--- config.mk ---
export PLATFORM = ihp-sg13g2
export DESIGN_NAME = fetch_unit
export DESIGN_NICKNAME = d
export VERILOG_FILES = /design/src/rtl/fetch_unit.sv
export SDC_FILE = /design/constraint.sdc
export NUM_CORES = 1
export LEC_CHECK = 0
export BUFFER_PORTS_ARGS = -buffer_cell sg13g2_buf_2
export CAP_MARGIN = 20
export CORE_MARGIN = 20
export CORE_UTILIZATION = 57
export DETAILED_ROUTE_END_ITERATION = 12
export HOLD_SLACK_MARGIN = 0.05
export PLACE_DENSITY = 0.95
export SYNTH_ARGS = -nofsm -noshare
export SYNTH_HDL_FRONTEND = slang
export SYNTH_SLANG_ARGS = --single-unit
--- constraint.sdc ---
create_clock -name clk -period 4.29 [get_ports clk]
set_clock_uncertainty 0.2 [all_clocks]
set_input_delay 0.2145 -clock clk [delete_from_list [all_inputs] [get_ports clk]]
set_output_delay 0.2145 -clock clk [all_outputs]
set_load 0.02 [all_outputs]
--- src/rtl/fetch_unit.sv ---
// Instruction fetch/issue stage: holds the PC, fetches over a req/ack handshake and
// presents each word to the decoder, then applies the decoder's next-PC select.
module fetch_unit #(
  parameter int unsigned         PC_W     = 10,
  parameter logic [PC_W-1:0]     RESET_PC = '0
) (
  input  logic            clk,
  input  logic            rst,
  output logic [PC_W-1:0] imem_addr,
  output logic            imem_req,
  input  logic            imem_ack,
  input  logic [15:0]     imem_rdata,
  output logic [15:0]     im_out,
  output logic            im_valid,
  input  logic            stall,
  input  logic            br_take,
  input  logic            jmp,
  output logic [PC_W-1:0] pc
);

  typedef enum logic [1:0] {
    IDLE,
    REQ,
    ISSUE
  } state_t;

  state_t          state;
  logic [PC_W-1:0] pc1;
  logic [PC_W-1:0] br_off;
  logic [PC_W-1:0] jmp_tgt;
  logic [PC_W-1:0] next_pc;

  assign imem_addr = pc;

  // Jump keeps the upper bits of pc+1 and replaces the low 10 bits with the target;
  // the element-wise overwrite avoids an empty slice when PC_W is exactly 10.
  always_comb begin
    pc1          = pc + PC_W'(1);
    br_off       = {{(PC_W-4){im_out[3]}}, im_out[3:0]};
    jmp_tgt      = pc1;
    jmp_tgt[9:0] = im_out[9:0];
    if (jmp)
      next_pc = jmp_tgt;
    else if (br_take)
      next_pc = pc1 + br_off;
    else
      next_pc = pc1;
  end

  always_ff @(posedge clk or negedge rst) begin
    if (!rst) begin
      state    <= IDLE;
      pc       <= RESET_PC;
      imem_req <= 1'b0;
      im_out   <= '0;
      im_valid <= 1'b0;
    end else begin
      case (state)
        IDLE: begin
          state    <= REQ;
          imem_req <= 1'b1;
        end
        REQ: begin
          if (imem_ack) begin
            im_out   <= imem_rdata;
            im_valid <= 1'b1;
            imem_req <= 1'b0;
            state    <= ISSUE;
          end
        end
        ISSUE: begin
          if (!stall) begin
            pc       <= next_pc;
            im_valid <= 1'b0;
            imem_req <= 1'b1;
            state    <= REQ;
          end
        end
        default: begin
          state    <= IDLE;
          imem_req <= 1'b0;
          im_valid <= 1'b0;
        end
      endcase
    end
  end

endmodule

==> results list, run 1 <==
* Portion of total power attributed to sequential cells: 44.8%
* Maximum fanout along the worst path: 7
* Final setup fails: 0
- No sink is reached through more buffers than the 2 on the longest clock path.
- The core region is 5481 um2.
* Worst Setup SP: imem_addr[1]
- In this run the mean area of a mapped cell was 15.99 um2.
* Peak-usage layer in the global routing report: Metal2
- Number of buffers inserted during clock tree synthesis: 9
* Initial core utilization: 60.97%
- Sequential element share of the synthesized area: 42.51%
* Peak supply drop: 0.002454 V
- Area of the die: 13590 um2
- For this run, global-route usage on Metal4 was measured as 0.2076%.
- Summed over all nets, the half-perimeter wirelength after detailed placement is 5647 um.
* Logic gate share of total power: 44.6%
* Yosys cell types: 33
- The routed design has 7744 um of wire.
* Horizontal die dimension: 116.6 um
- Internal power comes to 0.0008740 W.
- In the final layout, the share of cells above drive strength 1 is 24.75%.
- Clock-pin slew was measured on the worst setup and hold paths at 0.04 ns.
* Yosys synthesis warning count: 1
- Overflow left after global routing: 0
* Setup TNS after final layout: 0 ns
- The first TritonRoute pass finished after 4 iterations.
- By area the synthesized netlist is led by dfrbpq_1, mux2_1, nand2_1.
- Violation count after the first detailed-routing iteration: 175
* TritonCTS Sinks: 29
- Measured against its own limit, the worst slew margin works out to 89.45%.
- R2r setup slk: 2.66 ns
- Commonest non-fill, non-tap cell in the layout: buf_2
- Path type of the worst min-delay path: in -> reg
- The number of antenna violations at the first check in global routing came to 0.
- Cells after DPL: 268
- Global routing used 7.735% of the available tracks.
* End point of the critical path: imem_addr[9]
- Crit share post-route: 37.89%
- Ordered list of cells on the worst path: buf_1 > and3_2 > buf_1 > or3_1 > nor2_1 > mux2_1 > a22oi_1 > mux2_1
- The top cell types in the final layout, fill and taps aside, are buf_2, dfrbpq_1, buf_1.
- Wire length of the first global-routing pass: 11740 um
- Crit Path Category: reg -> reg
* Synth Net Count: 231
- Post-Syn Instances: 209
- Skew-Pair Late Insertion Delay: 0.21 ns
- The number of gates resized after CTS was 0.
* Ports: 60
- Detailed routing inserted a total of 1874 vias.
- Of the total power, the share spent switching nets is 35.72%.
- CTS tree: done
* Mean routed wirelength per cell: 25.90 um
- Via count of the first global-routing pass: 1753
* Power Density: 320.6 nW/um2
- Non-Filler Instances: 299
- Compared with the post-synthesis result, the final layout area differs by 26.93%.
- The number of antenna diodes in the final layout is 0.
- Max-slew violation count: 0
* Max-cap check violation count: 0
- Worst path required time: 4.19 ns
- For this run, the slowest stage of the critical path takes 0.21 ns.
- The flow ran to the end, and the final reports show no timing, DRC or antenna violations.
* Crit. End Element: register
* Metal3 Usage GRT: 9.961%
- Clock root buffer master: buf_4
- Sort of element at the start of the critical path: register
* Post-layout net count: 320
* Reg-to-Reg Start: imem_addr[1]
- Remaining number of nets flagged by the antenna check after routing: 0
* Metal2 routing resource usage after global routing: 22.49%
- The biggest area contributor in the post-synthesis netlist is dfrbpq_1.
- DRC errors left: 0
- Setup repair after global routing left no endpoint under its margin.
* Maximum operating frequency: 615.2 MHz
- The H-tree was split into 3 levels.
- P_leak: 111.9 nW
- Critical-path top delay cell: and3_2
- Counting cells, the worst reg-to-reg path comes to 8.
* Number of buffers inserted by port buffering: 59
- Number of max-fanout violations in the final report: 0
- Hold Vio Cnt, Final: 0
* Floorplan row count: 19
- The clock network is responsible for 10.6% of the overall power.
- In this run the biggest area consumer among cell types represents 42.51% of the synthesized area.
- Flop and latch count out of synthesis: 29
* Least-Margin Pin Slew: 0.2645 ns
* Vertical extent of the die: 116.6 um
- Largest net degree at the start of global routing: 9
* Net switching component of the power: 0.0004858 W
- Reg-to-Reg End: imem_addr[9]
- After layout, the minimum clock period comes to 1.626 ns.
- STA puts the critical path data arrival time at 1.52 ns.
- After detailed routing, the number of vias per cell comes to 6.268.
- Placer's final routability congestion estimate: 0.5042
- Cell area after technology mapping: 3342 um2
* Number of tapcells: 0
-- worst min path at each step --
stage	startpoint	end	slack (ns)	cells after the start
final	stall	im_valid	0.08	4
after global placement	imem_addr[1]	imem_addr[1]	0.08	2
after CTS	stall	im_valid	0.08	4
after detailed placement	imem_addr[1]	imem_addr[1]	0.10	2
after floorplan	rst	im_out[0]	0.11	0
after global routing	stall	state[1]	0.08	3
-- final cells by class --
cell class              instances  area [um2]
clock buffers                   9       130.6
clock inverters                 3       16.33
fillers                       220        1239
inverters                       9       50.80
multi-input cells             150        1626
flip-flops and latches         29        1421
repair buffers                 99       997.9
-- cell families (layout without fill, tap and decap cells) --
kind of cell | Yosys count | after routing | share of synthesized area [%]
xor+xnor | 2 | 2 | 0.8687
mux | 19 | 19 | 10.32
compound gates | 44 | 44 | 13.18
flops | 29 | 29 | 42.51
buf+inv | 30 | 120 | 8.850
simple gates | 85 | 85 | 24.27
-- Yosys cell counts --
master	count
buf_2	1
or2_1	2
nor4_2	2
or4_1	3
nand2_1	20
nor3_1	8
a21oi_1	13
nor4_1	4
nand3_1	13
a22oi_1	9
nand2_2	1
nand4_1	3
buf_16	2
a21o_1	4
xnor2_1	2
and3_1	2
inv_2	1
and3_2	1
or3_1	2
and4_1	1
inv_1	8
nor2_1	10
nor2b_1	2
nand3b_1	2
o21ai_1	16
buf_1	16
nand2b_1	1
a221oi_1	2
buf_4	2
or4_2	1
mux2_1	19
dfrbpq_1	29
and2_1	7
-- power by group through the flow --
| stage | sequential [W] | combinational, W | clock [W] |
|---|---|---|---|
| floorplan | 0.000675 | 0.000357 | 0 |
| CTS | 0.000608 | 0.000604 | 0.000144 |
| global route | 0.000623 | 0.000659 | 0.000156 |
| finish | 0.000609 | 0.000607 | 0.000144 |
| detailed placement | 0.000611 | 0.000587 | 0 |
| global placement | 0.000603 | 0.000575 | 0 |
-- state kept, by name (all words and copies together) (netlist names) --
register   count
imem_addr     10
imem_req       1
im_valid       1
im_out        16
state          1
-- stage by stage --
step | util (%) | instance area [um2] | power, W | hold WS [ns] | worst slack, ns
after floorplan | - | 3342 | 0.001032 | 0.1066 | 2.817
after global placement | 69.05 | 3785 | 0.001178 | 0.08264 | 2.790
after detailed placement | 69.05 | 3785 | 0.001198 | 0.1023 | 2.709
after CTS | 77.39 | 4242 | 0.001355 | 0.07600 | 2.700
after global routing | 77.39 | 4242 | 0.001438 | 0.08132 | 2.583
final | 77.39 | 4242 | 0.001360 | 0.08138 | 2.664
-- critical path: cells and delay by family (launching register included) --
kind / cells / cell delay [ns]
compound gates: 1 / 0.11
buf+inv: 2 / 0.29
flops: 1 / 0.19
mux: 2 / 0.29
simple gates: 3 / 0.42
-- timing repair --
action | CTS | global route
hold buffers | 19 | 0
setup buffers | 0 | 0
hold endpoints to repair | 23 | 0
endpoints found under the setup margin | 0 | 0
-- layer usage --
| layer | wire [um] | share of wire (%) | vias to the layer above |
|---|---|---|---|
| Metal1 | - | - | 945 |
| Metal2 | 4238 | 55 | 835 |
| Metal3 | 3006 | 39 | 94 |
| Metal4 | 499 | 6.4 | 0 |
| Metal5 | 0 | 0 | - |
Power figures use the tool's default switching activity.
==> run 2: changes to the inputs <==
--- a/config.mk
+++ b/config.mk
@@ -8,10 +8,10 @@
 export BUFFER_PORTS_ARGS = -buffer_cell sg13g2_buf_2
 export CAP_MARGIN = 20
 export CORE_MARGIN = 20
-export CORE_UTILIZATION = 57
+export CORE_UTILIZATION = 53
 export DETAILED_ROUTE_END_ITERATION = 12
 export HOLD_SLACK_MARGIN = 0.05
-export PLACE_DENSITY = 0.95
+export PLACE_DENSITY = 0.91
 export SYNTH_ARGS = -nofsm -noshare
 export SYNTH_HDL_FRONTEND = slang
 export SYNTH_SLANG_ARGS = --single-unit
==> constraint.sdc (replaced) <==
create_clock -name clk -period 1.5 [get_ports clk]
set_clock_uncertainty 0.2 [all_clocks]
set_input_delay 0.075 -clock clk [delete_from_list [all_inputs] [get_ports clk]]
set_output_delay 0.075 -clock clk [all_outputs]
set_load 0.02 [all_outputs]
==> results list, run 2 (synthesis gave the netlist of run 1 again) <==
* Number of buffers inserted by port buffering: 59 (unchanged)
* Number of tapcells: 0 (unchanged)
- The static power due to leakage came to 135.4 nW (+21%).
* Antenna violations before repair: 0 (unchanged)
- The number of clock sinks came to 29 (unchanged).
- Clk buf depth: 2 (unchanged)
* Largest net degree at the start of global routing: 9 (unchanged)
- Ports: 60 (unchanged)
* Sort of element at the start of the critical path: register
* Most used cells in the layout excluding fill and tap cells: buf_2, buf_1, dfrbpq_1
- Leaving out fill and tap cells, the most frequent cell in the layout is buf_2.
- The maximum vdd drop came to 0.01502 V (+510%).
- Count of fill cells added during filler insertion: 205 (-6.8%)
- TritonCTS built the clock tree.
* Post-route cell area: 4563 um2 (+7.6%)
* RSZ-0062 raised after global routing: true
- Overflow left after global routing: 0 (unchanged)
- Switching part of the total: 40.42% (+4.7 points)
* Area of the core region: 5988 um2 (+9.2%)
- Vias after detailed routing: 2448 (+31%)
- The overall power consumption was 0.004497 W (+230%).
- Power Density: 985.4 nW/um2 (+210%)
* Skew-Pair Late Insertion Delay: 0.22 ns (about the same)
- Placer's final routability congestion estimate: 0.5344 (+6.0%)
- Aggregate routed wire length: 12400 um (+60%)
- Ratio of routed vias to standard cells: 7.463 (+19%)
* Clock root buffer master: buf_4
- Final setup fails: 3 (+3)
- The data arrival time of the critical path is 1.54 ns (+0.02 ns).
* Clock period minus final worst setup slack: 1.663 ns (+0.03728 ns)
- The number of placement rows is 20 (+1).
* N_diodes: 0 (unchanged)
* Cell Int Power: 0.002679 W (+210%)
- The reg-to-reg setup timing slack came to -0.16 ns (-2.83 ns).
- Ranked by flip-flop count, first place goes to im_out.
* Status: complete, but fails checks
- The deepest level of the CTS H-tree came to 3 (unchanged).
- Via count of the first global-routing pass: 2151 (+23%)
- The highest net fanout along the worst path is 7 (unchanged).
* Initial core utilization: 55.82% (-5.2 points)
- The die outline height was 119.4 um (+2.4%).
- Net switching component of the power: 0.001818 W (+270%)
- Hold Vio Cnt, Final: 0 (unchanged)
- STA classifies the critical path endpoint as a register.
* Crit Path Category: reg -> reg
- Global-route usage over all layers: 10.29% (+2.6 points)
* Area occupied by multi-input gates: 1653 um2 (+1.7%)
* Worst-case setup slack after placement: 0.03516 ns (-2.674 ns)
* Least-Margin Pin Slew: 0.2751 ns (+0.01062 ns)
- The fraction of power consumed by combinational cells is 49.6% (+5.0 points).
- The post-detailed-placement cell area came to 3857 um2 (+1.9%).
* Failing checks: negative setup slack
- Slack of the critical path: -0.1628 ns (-2.827 ns)
* Max-slew violation count: 0 (unchanged)
* Number of buffers inserted during clock tree synthesis: 9 (unchanged)
- Layout Area Growth over Synthesis: 36.54%
- The count of TritonRoute iterations in the first routing pass was 4 (unchanged).
* Worst path required time: 1.38 ns (-2.81 ns)
* Max-slew headroom: 89.03% (-0.42 points)
* Fraction of final layout cells with drive strength greater than 1: 27.44% (+2.7 points)
- Max FFs per register: 16 (unchanged)
- Post-layout net count: 349 (+9.1%)
- Mean routed wirelength per cell: 37.82 um (+46%)
- The detailed-route DRC error count is 0 (unchanged).
- Area of the die: 14260 um2 (+4.9%)
- The first-pass GRT wire length came to 15790 um (+35%).
- Portion of total power attributed to sequential cells: 40.1% (-4.7 points)
- The clock network fraction of total power came to 10.3% (-0.3 points).
* Maximum operating frequency: 601.4 MHz (-2.2%)
- Crit share post-route: 110.9% (+73 points)
- The HPWL after detailed placement was 5786 um (+2.5%).
* Max-cap check violation count: 0 (unchanged)
- Remaining number of nets flagged by the antenna check after routing: 0 (unchanged)
- Number of max-fanout violations in the final report: 0 (unchanged)
* Violation count after the first detailed-routing iteration: 357 (+100%)
- In this run the worst hold path is classified as reg -> reg.
* Sequential cell area: 1428 um2 (+0.51%)
* Horizontal die dimension: 119.4 um (+2.4%)
* Clock input transition at the sequential cells of the worst setup and hold paths: 0.05 ns (about the same)
run 2: repair_timing:
item / 4_1_cts / 5_1_grt
endpoints found under the hold margin: 34 / 0
setup endpoints to repair: 0 / 11
setup buffers: 0 / 17
hold buffers: 23 / 0
resized for setup: 0 / 14
run 2: power groups by stage:
stage,clock network [W],registers (W),logic [W]
after floorplan,0,0.00193,0.00102
after global placement,0,0.00171,0.00169
after CTS,0.000419,0.00173,0.00181
final,0.000464,0.00180,0.00223
after detailed placement,0,0.00173,0.00173
after global routing,0.000485,0.00182,0.00233
run 2: per-layer routing:
layer | up-vias | part of all wire [%] | global-route usage (%) | wire [um]
Metal5 | - | 0.55 | 0 | 68
Metal4 | 11 | 20 | 2.374 | 2434
Metal3 | 297 | 39 | 13.77 | 4832
Metal2 | 1138 | 41 | 27.13 | 5068
Metal1 | 1002 | - | - | -
run 2: cell type report:
type,count,area share [%]
Multi-Input combinational cell,150,36.22
Sequential cell,29,31.29
Clock buffer,9,2.863
Timing Repair Buffer,128,28.11
Inverter,9,1.153
Clock inverter,3,0.3579
run 2: stage by stage:
step	hold slack (ns)	util (%)	std cells	setup TNS, ns
detailed placement	0.04012	64.42	276	0
global route	0.1436	76.21	328	-0.4161
floorplan	-0.02943	-	209	0
global placement	0.03830	64.42	276	0
CTS	0.1215	73.15	311	0
finish	0.1289	76.21	328	-0.2321
run 2: critical path, stage by stage (launching register included):
cell      delay, ns
dfrbpq_2       0.25
o21ai_1        0.13
buf_1          0.10
a221oi_1       0.20
buf_2          0.16
buf_1          0.08
a21oi_1        0.05
o21ai_1        0.12
a21oi_1        0.09
a22oi_1        0.12
run 2: final timing paths:
kind,from,depth (start not counted),endpoint
min in group asynchronous,rst,2,im_valid
max in group asynchronous,rst,3,im_out[4]
min reg2reg,im_out[10],1,im_out[10]
min,im_out[10],1,im_out[10]
max reg2reg,im_out[1],9,imem_addr[2]
max,im_out[1],9,imem_addr[2]
